--- src/rtl/led_pkg.sv ---
`default_nettype none
// ============================================================================
// Module      : led_pkg
// Description : Shared encodings for the LED pattern generator. It holds the
//               channel mode codes, the heartbeat FSM states and the REST
//               phase length multiplier.
// Revision    : 1.0 - initial release
// ============================================================================
package led_pkg;

  // Channel mode codes, exactly as they appear on cfg_mode
  localparam logic [1:0] MODE_OFF       = 2'd0;
  localparam logic [1:0] MODE_ON        = 2'd1;
  localparam logic [1:0] MODE_BLINK     = 2'd2;
  localparam logic [1:0] MODE_HEARTBEAT = 2'd3;

  // Heartbeat sequence: ON1 -> OFF1 -> ON2 -> REST -> ON1
  typedef enum logic [1:0] {
    HB_ON1  = 2'd0,
    HB_OFF1 = 2'd1,
    HB_ON2  = 2'd2,
    HB_REST = 2'd3
  } hb_state_t;

  // REST lasts REST_MULT*(period+1) ticks, so its limit is REST_MULT*period+3
  localparam int REST_MULT = 4;

endpackage
`default_nettype wire

--- src/rtl/led_pattern_chan.sv ---
`default_nettype none
// ============================================================================
// Module      : led_pattern_chan
// Description : One LED channel. It holds the mode and period registers, a
//               phase counter that advances on the shared tick, and the
//               heartbeat FSM. The output is the internal (active-high) level.
// Ports       : clk, rst        - clock, async active-high reset
//               tick            - shared prescaler tick
//               wr_en           - accepted config write for this channel
//               wr_mode         - new mode (led_pkg MODE_*)
//               wr_period       - new phase length in ticks minus 1
//               level           - internal LED level
// Revision    : 1.0 - initial release
// ============================================================================
module led_pattern_chan
  import led_pkg::*;
#(
  parameter int CNT_W = 16
) (
  input  logic             clk,
  input  logic             rst,
  input  logic             tick,
  input  logic             wr_en,
  input  logic [1:0]       wr_mode,
  input  logic [CNT_W-1:0] wr_period,
  output logic             level
);

  // The counter is two bits wider so the REST limit (4*period+3) never overflows
  localparam int LIM_W = CNT_W + 2;

  logic [1:0]       mode;
  logic [CNT_W-1:0] period;
  logic [LIM_W-1:0] cnt;
  logic [LIM_W-1:0] limit;
  logic             blink_lvl;
  logic             patterned;
  logic             phase_end;
  hb_state_t        hb_state;
  hb_state_t        hb_state_nxt;

  assign patterned = (mode == MODE_BLINK) || (mode == MODE_HEARTBEAT);

  assign limit = (hb_state == HB_REST)
               ? (LIM_W'(REST_MULT) * {2'b00, period}) + LIM_W'(3)
               : {2'b00, period};

  // A write on this channel has priority, so an event in the same cycle is dropped
  assign phase_end = tick && patterned && (cnt == limit) && !wr_en;

  always_ff @(posedge clk or posedge rst) begin
    if (rst) begin
      mode      <= MODE_OFF;
      period    <= '0;
      cnt       <= '0;
      blink_lvl <= 1'b0;
    end else if (wr_en) begin
      mode      <= wr_mode;
      period    <= wr_period;
      cnt       <= '0;
      blink_lvl <= 1'b1;
    end else if (tick && patterned) begin
      if (cnt == limit) begin
        cnt       <= '0;
        blink_lvl <= ~blink_lvl;
      end else begin
        cnt <= cnt + LIM_W'(1);
      end
    end
  end

  always_ff @(posedge clk or posedge rst) begin
    if (rst) begin
      hb_state <= HB_ON1;
    end else begin
      hb_state <= hb_state_nxt;
    end
  end

  always_comb begin
    hb_state_nxt = hb_state;
    if (wr_en) begin
      hb_state_nxt = HB_ON1;
    end else if (phase_end && (mode == MODE_HEARTBEAT)) begin
      case (hb_state)
        HB_ON1:  hb_state_nxt = HB_OFF1;
        HB_OFF1: hb_state_nxt = HB_ON2;
        HB_ON2:  hb_state_nxt = HB_REST;
        default: hb_state_nxt = HB_ON1;
      endcase
    end
  end

  always_comb begin
    level = 1'b0;
    case (mode)
      MODE_ON:        level = 1'b1;
      MODE_BLINK:     level = blink_lvl;
      MODE_HEARTBEAT: level = (hb_state == HB_ON1) || (hb_state == HB_ON2);
      default:        level = 1'b0;
    endcase
  end

endmodule
`default_nettype wire

--- src/rtl/led_pattern_ctrl.sv ---
`default_nettype none
// ============================================================================
// Module      : led_pattern_ctrl
// Description : Multi-channel LED pattern generator. One prescaler produces a
//               tick that all channels share. A valid/ready port writes the
//               mode and period of each channel.
// Ports       : clk, rst        - clock, async active-high reset
//               cfg_valid/ready - config write handshake
//               cfg_sel         - target channel
//               cfg_mode        - 0=OFF 1=ON 2=BLINK 3=HEARTBEAT
//               cfg_period      - phase length in ticks minus 1
//               cfg_err         - one-cycle pulse when a write is rejected
//               led_out         - LED pins, bit i = channel i
// Options     : LED_PATTERN_ACTIVE_LOW_EN - invert led_out for active-low boards
// Revision    : 1.0 - initial release
// ============================================================================
module led_pattern_ctrl
  import led_pkg::*;
#(
  parameter int N_LED     = 8,
  parameter int CNT_W     = 16,
  parameter int PRESC_DIV = 1000,
  parameter int SEL_W     = (N_LED > 1) ? $clog2(N_LED) : 1
) (
  input  logic             clk,
  input  logic             rst,
  input  logic             cfg_valid,
  output logic             cfg_ready,
  input  logic [SEL_W-1:0] cfg_sel,
  input  logic [1:0]       cfg_mode,
  input  logic [CNT_W-1:0] cfg_period,
  output logic             cfg_err,
  output logic [N_LED-1:0] led_out
);

  localparam int PRESC_W = (PRESC_DIV > 1) ? $clog2(PRESC_DIV) : 1;

  logic [PRESC_W-1:0] presc;
  logic               tick;
  logic               accept;
  logic               sel_ok;
  logic [N_LED-1:0]   level;

  // Config writes never touch the prescaler, so all channels stay aligned to the global tick
  assign tick = (presc == PRESC_W'(PRESC_DIV - 1));

  always_ff @(posedge clk or posedge rst) begin
    if (rst) begin
      presc <= '0;
    end else if (tick) begin
      presc <= '0;
    end else begin
      presc <= presc + PRESC_W'(1);
    end
  end

  assign accept = cfg_valid && cfg_ready;
  // The compare is one bit wider, so it still holds when N_LED is a power of two
  assign sel_ok = ({1'b0, cfg_sel} < (SEL_W + 1)'(N_LED));

  always_ff @(posedge clk or posedge rst) begin
    if (rst) begin
      cfg_ready <= 1'b0;
      cfg_err   <= 1'b0;
    end else begin
      cfg_ready <= 1'b1;
      cfg_err   <= accept && !sel_ok;
    end
  end

  generate
    for (genvar i = 0; i < N_LED; i++) begin : g_chan
      led_pattern_chan #(
        .CNT_W (CNT_W)
      ) u_chan (
        .clk       (clk),
        .rst       (rst),
        .tick      (tick),
        .wr_en     (accept && sel_ok && (cfg_sel == SEL_W'(i))),
        .wr_mode   (cfg_mode),
        .wr_period (cfg_period),
        .level     (level[i])
      );
    end
  endgenerate

`ifdef LED_PATTERN_ACTIVE_LOW_EN
  assign led_out = ~level;
`else
  assign led_out = level;
`endif

endmodule
`default_nettype wire

--- config.mk ---
export PLATFORM = ihp-sg13g2
export DESIGN_NAME = led_pattern_ctrl
export DESIGN_NICKNAME = d
export VERILOG_FILES = /design/src/rtl/led_pkg.sv /design/src/rtl/led_pattern_chan.sv /design/src/rtl/led_pattern_ctrl.sv
export SDC_FILE = /design/constraint.sdc
export NUM_CORES = 1
export LEC_CHECK = 0
export ABC_CLOCK_PERIOD_IN_PS = 7700
export BUFFER_PORTS_ARGS = -buffer_cell sg13g2_buf_2
export CORE_MARGIN = 20
export CORE_UTILIZATION = 55
export DETAILED_ROUTE_END_ITERATION = 8
export PLACE_DENSITY = 0.77
export SLEW_MARGIN = 30
export SYNTH_ARGS = -nofsm -noshare
export SYNTH_HDL_FRONTEND = slang
export SYNTH_SLANG_ARGS = --single-unit
--- constraint.sdc ---
create_clock -name clk -period 7.7 [get_ports clk]
set_input_delay 0.385 -clock clk [delete_from_list [all_inputs] [get_ports clk]]
set_output_delay 0.385 -clock clk [all_outputs]
set_load 0.02 [all_outputs]
=== After elaboration in Yosys (flattened, before gate mapping) ===
Cells that the tools add are included.

* Register bits after elaboration: 323
* Bits in latches: 0
* Memory bits (writable): 0
* ROM bits: 0
* Output and inout port bits: 10
* Word-level logic and storage cells: 326
* Memories: 0

* $add $sub $neg: 17
* Multipliers: 0
* Div/mod/pow operators: 0
* Magnitude comparators: 0
* Equality and inequality tests: 64
* Shift operators: 0
* Multiplexer cells: 89
* Bitwise operators: 8
* Reductions and logical operators: 106

{| class="wikitable"
|+ Operator list
! cell !! count
|-
| $mux 18 || 32
|-
| $add 18x1->18 const B || 8
|-
| $add 18x2->18 const B || 8
|-
| $eq 18x18->1 || 8
|-
| $eq 2x2->1 const B || 32
|-
| $pmux 2 s3 || 8
|-
| $reduce_bool 2->1 || 24
|-
| $logic_and 1x1->1 || 41
|-
| $eq 2x1->1 const B || 16
|-
| $mux 2 || 16
|-
| $mux 1 || 24
|-
| $pmux 1 s3 || 8
|-
| $logic_not 2->1 || 8
|-
| $logic_or 1x1->1 || 16
|-
| $reduce_and 2->1 || 8
|-
| $eq 3x3->1 const B || 4
|-
| $add 10x1->10 const B || 1
|-
| $eq 10x10->1 const B || 1
|-
| $mux 10 || 1
|-
| $logic_not 1->1 || 8
|-
| $not 1->1 || 8
|-
| $eq 3x2->1 const B || 2
|-
| $eq 3x1->1 const B || 1
|-
| $logic_not 3->1 || 1
|}

=== Logic depth before layout (Yosys ltp) ===
Gate-level depths: netlist (run 1).

* Depth in word-level cells: 8
* Mapped depth: 13
* Gate-level depth less buffers: 7

=== Hierarchy ===
A second synthesis (run 1) with hierarchy kept.

* Cells, all modules: 2,305
* Area, all modules: 37,372.4 sq um

{| class="wikitable"
|+ Modules (own cells, without submodules)
! module !! instances !! cells each !! area each (sq um) !! sequential area each (sq um)
|-
| led_pattern_chan || 8 || 279 || 4,528.4 || 1,910.6
|-
| led_pattern_ctrl || 1 || 73 || 1,144.9 || 538.9
|}

=== Worst setup path after synthesis (run 1) ===
Ideal clock, no wire load.

* Kind: register -> register
* Start: register g_chan[4].u_chan.hb_state[0]
* End: register g_chan[4].u_chan.cnt[17]
* Setup time: 0.119 ns
* Arrival: 1.472 ns
* Required time: 7.581 ns
* Path slack: 6.108 ns
* Cell stages (with the launch flop): 14
* Path buffers: 6
* Clock period less this slack: 1.592 ns
* Cell sequence: dfrbpq_1 > buf_4 > and2_1 > buf_2 > buf_8 > mux2_1 > a22oi_1 > nand4_1 > or4_1 > buf_4 > o21ai_1 > buf_4 > buf_8 > nor2_1

* Word-level cells in the longest chain between the ends: 6

{| class="wikitable"
|+ RTL lines
! item !! line !! RTL
|-
| start: declaration || led_pattern_chan.sv:39 || <nowiki>hb_state_t hb_state;</nowiki>
|-
| start signal: assignment || led_pattern_chan.sv:76 || <nowiki>hb_state <= hb_state_nxt;</nowiki>
|-
| $eq 2x2->1 || led_pattern_chan.sv:44 || <nowiki>assign limit = (hb_state == HB_REST)</nowiki>
|-
| $mux 18 || led_pattern_chan.sv:45 || <nowiki>? (LIM_W'(REST_MULT) * {2'b00, period}) + LIM_W'(3)</nowiki>
|-
| $eq 18x18->1 || led_pattern_chan.sv:63 || <nowiki>if (cnt == limit) begin</nowiki>
|-
| $mux 18 || led_pattern_chan.sv:63 ||
|-
| $mux 18 || led_pattern_chan.sv:62 || <nowiki>end else if (tick && patterned) begin</nowiki>
|-
| $mux 18 || led_pattern_chan.sv:57 || <nowiki>end else if (wr_en) begin</nowiki>
|-
| end signal: assignment || led_pattern_chan.sv:67 || <nowiki>cnt <= cnt + LIM_W'(1);</nowiki>
|-
| end: declaration || led_pattern_chan.sv:34 || <nowiki>logic [LIM_W-1:0] cnt;</nowiki>
|}

No other way between the ends. The select of a mux whose other input is x is not followed.
A chain may end at the register's enable or synchronous reset.

=== Final worst setup path (run 1) ===
* Start: register presc[6]
* End: register g_chan[2].u_chan.cnt[1]

* Word-level cells in the longest chain between the ends: 3

{| class="wikitable"
|+ RTL lines
! item !! line !! RTL
|-
| start: declaration || led_pattern_ctrl.sv:38 || <nowiki>logic [PRESC_W-1:0] presc;</nowiki>
|-
| start signal: assignment || led_pattern_ctrl.sv:53 || <nowiki>presc <= presc + PRESC_W'(1);</nowiki>
|-
| $eq 10x10->1 || led_pattern_ctrl.sv:45 || <nowiki>assign tick = (presc == PRESC_W'(PRESC_DIV - 1));</nowiki>
|-
| $logic_and 1x1->1 || led_pattern_chan.sv:62 ||
|-
| $reduce_bool 2->1 (no line) || n/a ||
|-
| end signal: assignment || led_pattern_chan.sv:67 ||
|-
| end: declaration || led_pattern_chan.sv:34 ||
|}

No other way between the ends.

==> impl_metrics.ini, run 1 <==
[outcome]
outcome = completed

[pwr]
p_int_mw = 3.856
total_power_mw = 4.809
p_comb_share_pct = 11.5
p_leak_nw = 1923
pwr-share-clk_pct = 31.3
switchingPower_mw = 0.9503
swShare_pct = 19.76
p_per_area_nw_per_um2 = 132.9
p_seq_share_pct = 57.2
irDropWorstVdd_mv = 2.195

[synthesis]
yosys.area_share.xor_xnor_pct = 9.742
synth_fp_nets = 2178
synth_area_sq_um = 35610
synthMuxAreaShare_pct = 8.509
synth_compound_area_share_pct = 6.096
yosys_register_bits = 323
synthDistinctLibCells = 39
synth_comb_area_leader = simple AND/OR/NAND/NOR gates
synthCells = 2154
syn_area_per_cell_sq_um = 16.53
ys_seq_area_share_pct = 44.43
yosysWarnings = 1
synth-simple-area-share_pct = 21.38

[cts]
post-cts-setup-buffers = 0
clk_pin_slew_ps = 30
hold_buffers = 0
root_buffer = buf_8
cts_tree = built
numCtsBuffers = 50
clk_latency_ps = 330
cts.sinks = 323
clk_path_buf_depth = 3
cts.htree.levels = 3
post_cts_resized = 0

[floorplanning]
start_util_pct = 56.22
rows = 66
die_area_sq_um = 86700
ios = 34
coreArea_sq_um = 63350
nWellTaps = 0
fp.dieW_microns = 294.5
die_y_microns = 294.5

[routing]
wl_microns = 62380
ant_nets = 0
routed_via_density = 6.938
drtIter0Drc = 892
drc = 0
detail_route.wl_per_cell_microns = 30.34
drt_first_pass_iters = 5
num_vias = 14260

[timing]
finalSetupViolCount = 0
finalSetupTns_ps = 0
final.min_clock_period_ps = 2434
maxSlewHeadroom_pct = 80.38
worstMarginPinSlew_ps = 492.0
final_max_slew_viol_count = 0
hold_viol = 0
drv_fanout = 0
max_freq_mhz = 410.9
rsz0062_at_grt = false
holdWs_ps = 306.2
skew_ps = 11.93
fin_crit_sh_pct = 31.61

[place]
finalWeightedCongestion = 0.4629
place_hpwl_microns = 45580
portBuffers = 32
postPlaceCellArea_sq_um = 33730
dp_cells = 1998

[layout]
drive_above_1_share_pct = 6.372
fin_area_sq_um = 36170
syn2layout_area_growth_pct = 1.564
fillers = 3234
final_common_cell = dfrbpq_1
nets = 2074
layout_common_cells = 323 x dfrbpq_1, 178 x nor2_1, 167 x mux2_1
layoutNonFillerInstCount = 2056
diodes = 0

[setup_path]
endpoint = g_chan[2].u_chan.cnt[1]
cp-startpoint = presc[6]
startpoint_type = register
worstSetupPathType = reg2reg
reg2reg_depth = 9
arrival_ps = 2640
reg2reg_to = g_chan[2].u_chan.cnt[1]
rrSetupSlack_ps = 5270
critical_path.max_fanout = 8
r2r_start = presc[6]
cp-end-kind = register
critPathRequiredTime_ps = 7910

[job]
cap_violations = 0

[global_routing]
antenna_found_initial = 0
grt_first_pass_wirelength_microns = 97100
grt_pass1_vias = 14050
grt_usage_pct = 9.321
grt_overflow = 0
grt_max_degree = 9

[hold_path]
worstHoldPathType = reg2reg
synth_stat cells, drive strengths merged:
cell type	number	area share, %
tielo	1	0.020
nand3	77	2.0
a22oi	26	0.79
nand3b	17	0.61
a221oi	26	1.1
nand4	66	2.0
and4	17	0.69
nor3	56	1.7
a21oi	53	1.4
and3	10	0.36
inv	73	1.1
nor4	50	1.9
or2	17	0.43
xor2	134	5.5
nand2b	56	1.5
mux2	167	8.5
nand2	155	3.2
nor2b	56	1.4
o21ai	102	2.6
tiehi	1	0.020
xnor2	105	4.3
buf	315	8.7
dfrbpq	323	44
a21o	7	0.25
or4	12	0.49
or3	9	0.33
nor2	181	3.7
and2	42	1.1
how the worst min path moves through the flow:
stage | from | endpoint | slack [ps] | depth (start not counted)
2_1_floorplan | presc[4] | presc[4] | 280 | 1
3_3_place_gp | presc[1] | presc[1] | 290 | 1
3_5_place_dp | presc[1] | presc[1] | 300 | 1
4_1_cts | presc[1] | presc[1] | 310 | 1
5_1_grt | presc[1] | presc[1] | 330 | 1
6_report | presc[1] | presc[1] | 310 | 1
metal layers:
layer   wire (microns)  part of all wire, %  global-route usage, %
Metal2           33000                   53                  23.69
Metal3           26230                   42                  14.20
Metal4            2972                  4.8                 0.3379
Metal5             171                 0.27                0.04396
stage by stage:
step                      util [%]  worst slack (ps)
after detailed placement     53.25              5240
after CTS                    57.09              5266
after global routing         57.09              5093
final                        57.09              5266
after global placement       53.25              5345
after floorplan                  -              1664
kinds of logic after synthesis:
logic type	count (synthesis)
AND/OR/NAND/NOR	821
buffers and inverters	388
flip-flops	323
XOR/XNOR	239
AO/OA/AOI/OAI	214
multiplexers	167
other	2
registers in the layout (all words and copies together) (netlist names):
name and cells:
presc 10, g_chan.u_chan.cnt 144, g_chan.u_chan.blink_lvl 8, g_chan.u_chan.hb_state 16, g_chan.u_chan.period 128, g_chan.u_chan.mode 16, cfg_ready 1
worst max-delay path, cell delays in order, from the launching register on:
cell	delay, ps
dfrbpq_1	210
nand3_1	220
nor4_2	380
buf_1	390
and2_1	250
nand4_1	170
o21ai_1	240
buf_1	210
buf_1	170
nor2_1	60
area by class of cell:
type	count	area, sq um	share of cell area [%]
Sequential cell	323	15820	43.75
Multi-Input combinational cell	1441	16290	45.03
Inverter	73	397.4	1.099
Clock buffer	58	2435	6.732
Timing Repair Buffer	159	1212	3.351
Tie cell	2	14.52	0.04013
power groups by stage:
stage	registers (mW)	clock network, mW	logic (mW)
finish	2.75	1.51	0.553
global route	2.77	1.57	0.604
CTS	2.75	1.51	0.550
detailed placement	2.76	0	0.548
global placement	2.76	0	0.528
floorplan	2.68	0	0.556
No activity file was read; power rests on OpenSTA's default activity.
==> run 2: changes to the inputs <==
ABC_CLOCK_PERIOD_IN_PS = 2300   (was 7700)
clock period = 2.3 ns   (was 7.7 ns; I/O delays follow)
==> impl_metrics.ini, run 2 (synthesis results as in run 1) <==
[routing]
routed-wl-metal4_microns = 2941
wl_microns = 62950
wirelength_metal2_microns = 33300
detail_route.wl_per_cell_microns = 30.25
routed_via_density = 6.993
ant_nets = 0
num_vias = 14550
drc = 0
route.metal3.wl_microns = 26670
drtIter0Drc = 843
drt_first_pass_iters = 4

[cts]
clk_pin_slew_ps = 30
root_buffer = buf_8
clk_path_buf_depth = 3
clk_latency_ps = 330
numCtsBuffers = 50
cts.htree.levels = 3
cts.sinks = 323
post_cts_resized = 0
cts_tree = built

[pwr]
p_per_area_nw_per_um2 = 442.6
p_seq_share_pct = 57.2
irDropWorstVdd_mv = 8.363
switchingPower_mw = 3.182
p_int_mw = 12.92
swShare_pct = 19.76
p_comb_share_pct = 11.5
p_leak_nw = 1906
pwr-share-clk_pct = 31.3

[setup_path]
reg2reg_depth = 8
arrival_ps = 2250
critical_path.max_fanout = 7
startpoint_type = register
worstSetupPathType = reg2reg
cp-end-kind = register
reg2reg_to = g_chan[3].u_chan.cnt[4]
rrSetupSlack_ps = 240
critPathRequiredTime_ps = 2490
endpoint = g_chan[3].u_chan.cnt[4]
r2r_start = presc[7]
cp-startpoint = presc[7]

[layout]
drive_above_1_share_pct = 6.872
syn2layout_area_growth_pct = 2.145
largestRegisters = g_chan.u_chan.cnt: 144 flops, g_chan.u_chan.period: 128 flops
layoutNonFillerInstCount = 2081
nets = 2099
final_common_cell = dfrbpq_1
largest_reg_flops = 144
diodes = 0
registers.top_by_ff_count = g_chan.u_chan.cnt
layout_common_cells = 323 x dfrbpq_1, 178 x nor2_1, 167 x mux2_1
fin_util_pct = 57.42

[outcome]
outcome = completed

[timing]
finalSetupTns_ps = 0
skew_ps = 10.22
finalSetupViolCount = 0
maxSlewHeadroom_pct = 84.35
fin_crit_sh_pct = 89.46
rsz0062_at_grt = false
final_max_slew_viol_count = 0
final.min_clock_period_ps = 2058
hold_viol = 0
worstMarginPinSlew_ps = 392.3
max_freq_mhz = 486.0
drv_fanout = 0

[floorplanning]
fp.dieW_microns = 294.5
die_y_microns = 294.5
ios = 34
start_util_pct = 56.22
die_area_sq_um = 86700
coreArea_sq_um = 63350
rows = 66
nWellTaps = 0

[global_routing]
grt_first_pass_wirelength_microns = 98470
grt_pass1_vias = 14410
grt_overflow = 0
grt_max_degree = 9
antenna_found_initial = 0
grt_usage_pct = 9.451

[place]
place_hpwl_microns = 46560
dp_cells = 2021
portBuffers = 32
finalWeightedCongestion = 0.4705

[job]
cap_violations = 0

[hold_path]
worstHoldPathType = in2reg
## run 2: cell type report
cell class,count,area [sq um]
tie cells,2,14.52
multi-input cells,1441,16290
repair buffers,184,1413
clock buffers,58,2435
fillers,3243,26970
flip-flops and latches,323,15820
inverters,73,402.8
## run 2: metal layers
metal   track usage (%)  part of all wire (%)
Metal2            24.02                    53
Metal5                0                 0.057
Metal4           0.2534                   4.7
Metal3            14.51                    42
## run 2: worst min path at each step
stage          depth (start not counted)                     endpoint  slack, ps           start
5_1_grt                                3  g_chan[2].u_chan.period[15]         60  cfg_period[15]
3_3_place_gp                           1                     presc[1]        290        presc[1]
3_5_place_dp                           1                     presc[1]        300        presc[1]
4_1_cts                                3  g_chan[2].u_chan.period[15]         60  cfg_period[15]
6_report                               3  g_chan[2].u_chan.period[15]         90  cfg_period[15]
2_1_floorplan                          1                     presc[4]        280        presc[4]
## run 2: power groups by stage
stage                     clock network, mW  logic (mW)  registers, mW
after floorplan                           0        1.86           8.85
after global placement                    0        1.77           9.23
after detailed placement                  0        1.83           9.25
after CTS                              5.06        1.84           9.20
after global routing                   5.27        2.03           9.28
final                                  5.04        1.85           9.21
## run 2: through the flow
step                      hold slack [ps]  setup WS, ps  cell area (sq um)  power, mW
after floorplan                     278.4         572.2              35620      10.71
after global placement              290.5         312.9              33930      11.00
after detailed placement            297.1         185.5              33930      11.08
after CTS                           64.98         177.3              36360      16.09
after global routing                58.13         83.14              36380      16.58
final                               93.37         242.3              36380      16.10
## run 2: critical path, stage by stage, from the launching register on
cell      delay (ps)
dfrbpq_1         200
nand3_1          230
nor4_2           380
buf_2            210
buf_1            150
nand2_2          100
nor3_1           320
buf_1            250
nor4_1            90
## run 2: repair_timing
action	in CTS	in global routing
setup endpoints to repair	0	8
setup buffers	0	2
endpoints found under the hold margin	0	0
hold buffers	0	0
==> run 3: changes to the inputs <==
ABC_AREA = 1   (was unset)
PLACE_DENSITY = 0.78   (was 0.77)
==> impl_metrics.ini, run 3 <==
[synthesis]
synth_area_sq_um = 32920
yosysWarnings = 1
synth_top_area_share_pct = 48.06
synth_fp_nets = 2319
yosys_register_bits = 323
synth_most_common_cell = nand2_1
synthDistinctLibCells = 35
synth.cells.most_frequent = 438 x nand2_1, 325 x o21ai_1, 323 x dfrbpq_1
syn_area_per_cell_sq_um = 14.35
synthCells = 2295
ys_seq_area_share_pct = 48.06
synth_largest_area_cell = dfrbpq_1
synth-main-ff-cell = dfrbpq_1
yosys-top-cells-area = dfrbpq_1 48%, nand2_1 9.7%, o21ai_1 9.0%

[floorplanning]
fp.dieW_microns = 284.7
ios = 34
rows = 64
coreArea_sq_um = 59110
nWellTaps = 0
die_y_microns = 284.7
start_util_pct = 55.70
die_area_sq_um = 81030

[setup_path]
critical_path.max_fanout = 8
slowest_stage = dfrbpq_1
endpoint = g_chan[4].u_chan.hb_state[1]
reg2reg_to = g_chan[4].u_chan.hb_state[1]
reg2reg_depth = 15
arrival_ps = 2260
r2r_start = g_chan[4].u_chan.hb_state[0]
cp_top_family = simple AND/OR/NAND/NOR gates
worst-path-stages = 15
startpoint_type = register
crit_chain = nand2_1 -> buf_4 -> buf_1 -> nand2_1 -> o21ai_1 -> nand2_1 -> o21ai_1 -> nor4_1 -> nand2_1 -> nor2_1 -> o21ai_1 -> inv_1 -> nand2_1 -> nand2_1 -> nand2_1
cp-startpoint = g_chan[4].u_chan.hb_state[0]
critPathBufInv = 3
worstSetupPathType = reg2reg
critPathRequiredTime_ps = 2500
max_stage_delay_ps = 220
worst_path_most_repeated_cell = nand2_1
rrSetupSlack_ps = 250
cp-end-kind = register

[layout]
largestRegisters = g_chan.u_chan.cnt: 144 flops, g_chan.u_chan.period: 128 flops
largest_reg_flops = 144
drive_above_1_share_pct = 6.300
fillers = 3030
layout_common_cells = 438 x nand2_1, 325 x o21ai_1, 323 x dfrbpq_1
regArea_sq_um = 15820
syn2layout_area_growth_pct = 7.380
fin_area_sq_um = 35350
multiInputGateArea_sq_um = 14080
nets = 2415
fin_util_pct = 59.81
final_common_cell = nand2_1
diodes = 0
registers.top_by_ff_count = g_chan.u_chan.cnt

[cts]
clk_pin_slew_ps = 30
clk_latency_ps = 320
post-cts-setup-buffers = 0
root_buffer = buf_8
clk_path_buf_depth = 3
cts.sinks = 323
numCtsBuffers = 50
cts_tree = built
cts.htree.levels = 3
hold_buffers = 0
post_cts_resized = 0

[place]
portBuffers = 32
finalWeightedCongestion = 0.4691
postPlaceCellArea_sq_um = 32920
place_hpwl_microns = 43660

[timing]
fin_crit_sh_pct = 89.33
rsz0062_at_grt = false
holdWs_ps = 193.5
maxSlewHeadroom_pct = 80.32
hold_viol = 0
worstMarginPinSlew_ps = 493.4
drv_fanout = 0
final_max_slew_viol_count = 0
finalSetupViolCount = 0
max_freq_mhz = 486.7
final.min_clock_period_ps = 2055
finalSetupTns_ps = 0
skew_ps = 8.500

[routing]
drc = 0
drt_first_pass_iters = 5
drtIter0Drc = 758
routed_via_density = 6.347
route.metal3.wl_microns = 24420
routed-wl-metal4_microns = 3286
ant_nets = 0
num_vias = 15210
wirelength_metal2_microns = 30870
wl_microns = 58580
detail_route.wl_per_cell_microns = 24.44

[pwr]
total_power_mw = 15.36
p_per_area_nw_per_um2 = 434.4
p_leak_nw = 1697
irDropWorstVdd_mv = 13.27

[job]
cap_violations = 0

[global_routing]
grt_first_pass_wirelength_microns = 92710
grt_overflow = 0
grt_max_degree = 9
grt_pass1_vias = 14420
antenna_found_initial = 0
grt_usage_pct = 9.440

[hold_path]
worstHoldPathType = in2async

[outcome]
outcome = completed
## run 3: changes by cell type in the layout (fill, tap and decap cells not counted), moves of 24 or more
cell and delta:
a221oi_1 -24, and2_1 -30, inv_1 +185, mux2_1 -165, nand2_1 +290, nand4_1 -36, nor2b_1 -26, nor3_1 +44
o21ai_1 +223, xnor2_1 +28, xor2_1 -123
## run 3: final cells by class
type	instances	share of cell area (%)
Sequential cell	323	44.76
Multi-Input combinational cell	1547	39.83
Clock buffer	58	6.888
Timing Repair Buffer	199	4.286
Inverter	268	4.193
Tie cell	2	0.04106
## run 3: cell families (layout without fill, tap and decap cells)
logic type	after synthesis	in the layout	synth area share [%]
compound gates	411	411	11.47
xor+xnor	144	144	6.349
buf+inv	423	525	9.121
flops	323	323	48.06
mux	2	2	0.1102
other cells	2	2	0.04409
simple gates	990	990	24.84
## run 3: how the worst min path moves through the flow
stage / startpoint / end / slack [ps] / cells after the start
floorplan: presc[0] / presc[0] / 250 / 1
global route: rst / g_chan[0].u_chan.mode[1] / 190 / 3
finish: rst / g_chan[0].u_chan.mode[1] / 190 / 3
CTS: rst / g_chan[0].u_chan.mode[1] / 170 / 3
global placement: presc[0] / presc[0] / 260 / 1
detailed placement: presc[0] / presc[0] / 260 / 1
## run 3: worst register-to-register path, delay by kind of cell, from the launching register on
family          cells  stage delay, ps
simple gates        9             900
buf+inv             3             480
flops               1             220
compound gates      3             350
## run 3: through the flow
stage | std cells | setup slack (ps)
5_1_grt | 2397 | 40.14
2_1_floorplan | 2295 | 572.2
3_5_place_dp | 2339 | 314.6
4_1_cts | 2397 | 272.8
3_3_place_gp | 2339 | 434.2
6_report | 2397 | 245.3
## run 3: metal layers
metal   GRT usage (%)  share of wire (%)
Metal3          13.94                 42
Metal4         0.6525                5.6
Metal2          24.38                 53
Metal5              0              0.017
## run 3: report_power, final
| part | total (mW) | switching [mW] | internal, mW |
|---|---|---|---|
| Combinational | 1.53 | 0.883 | 0.646 |
| Sequential | 8.80 | 0.367 | 8.44 |
| Clock | 5.03 | 1.66 | 3.36 |
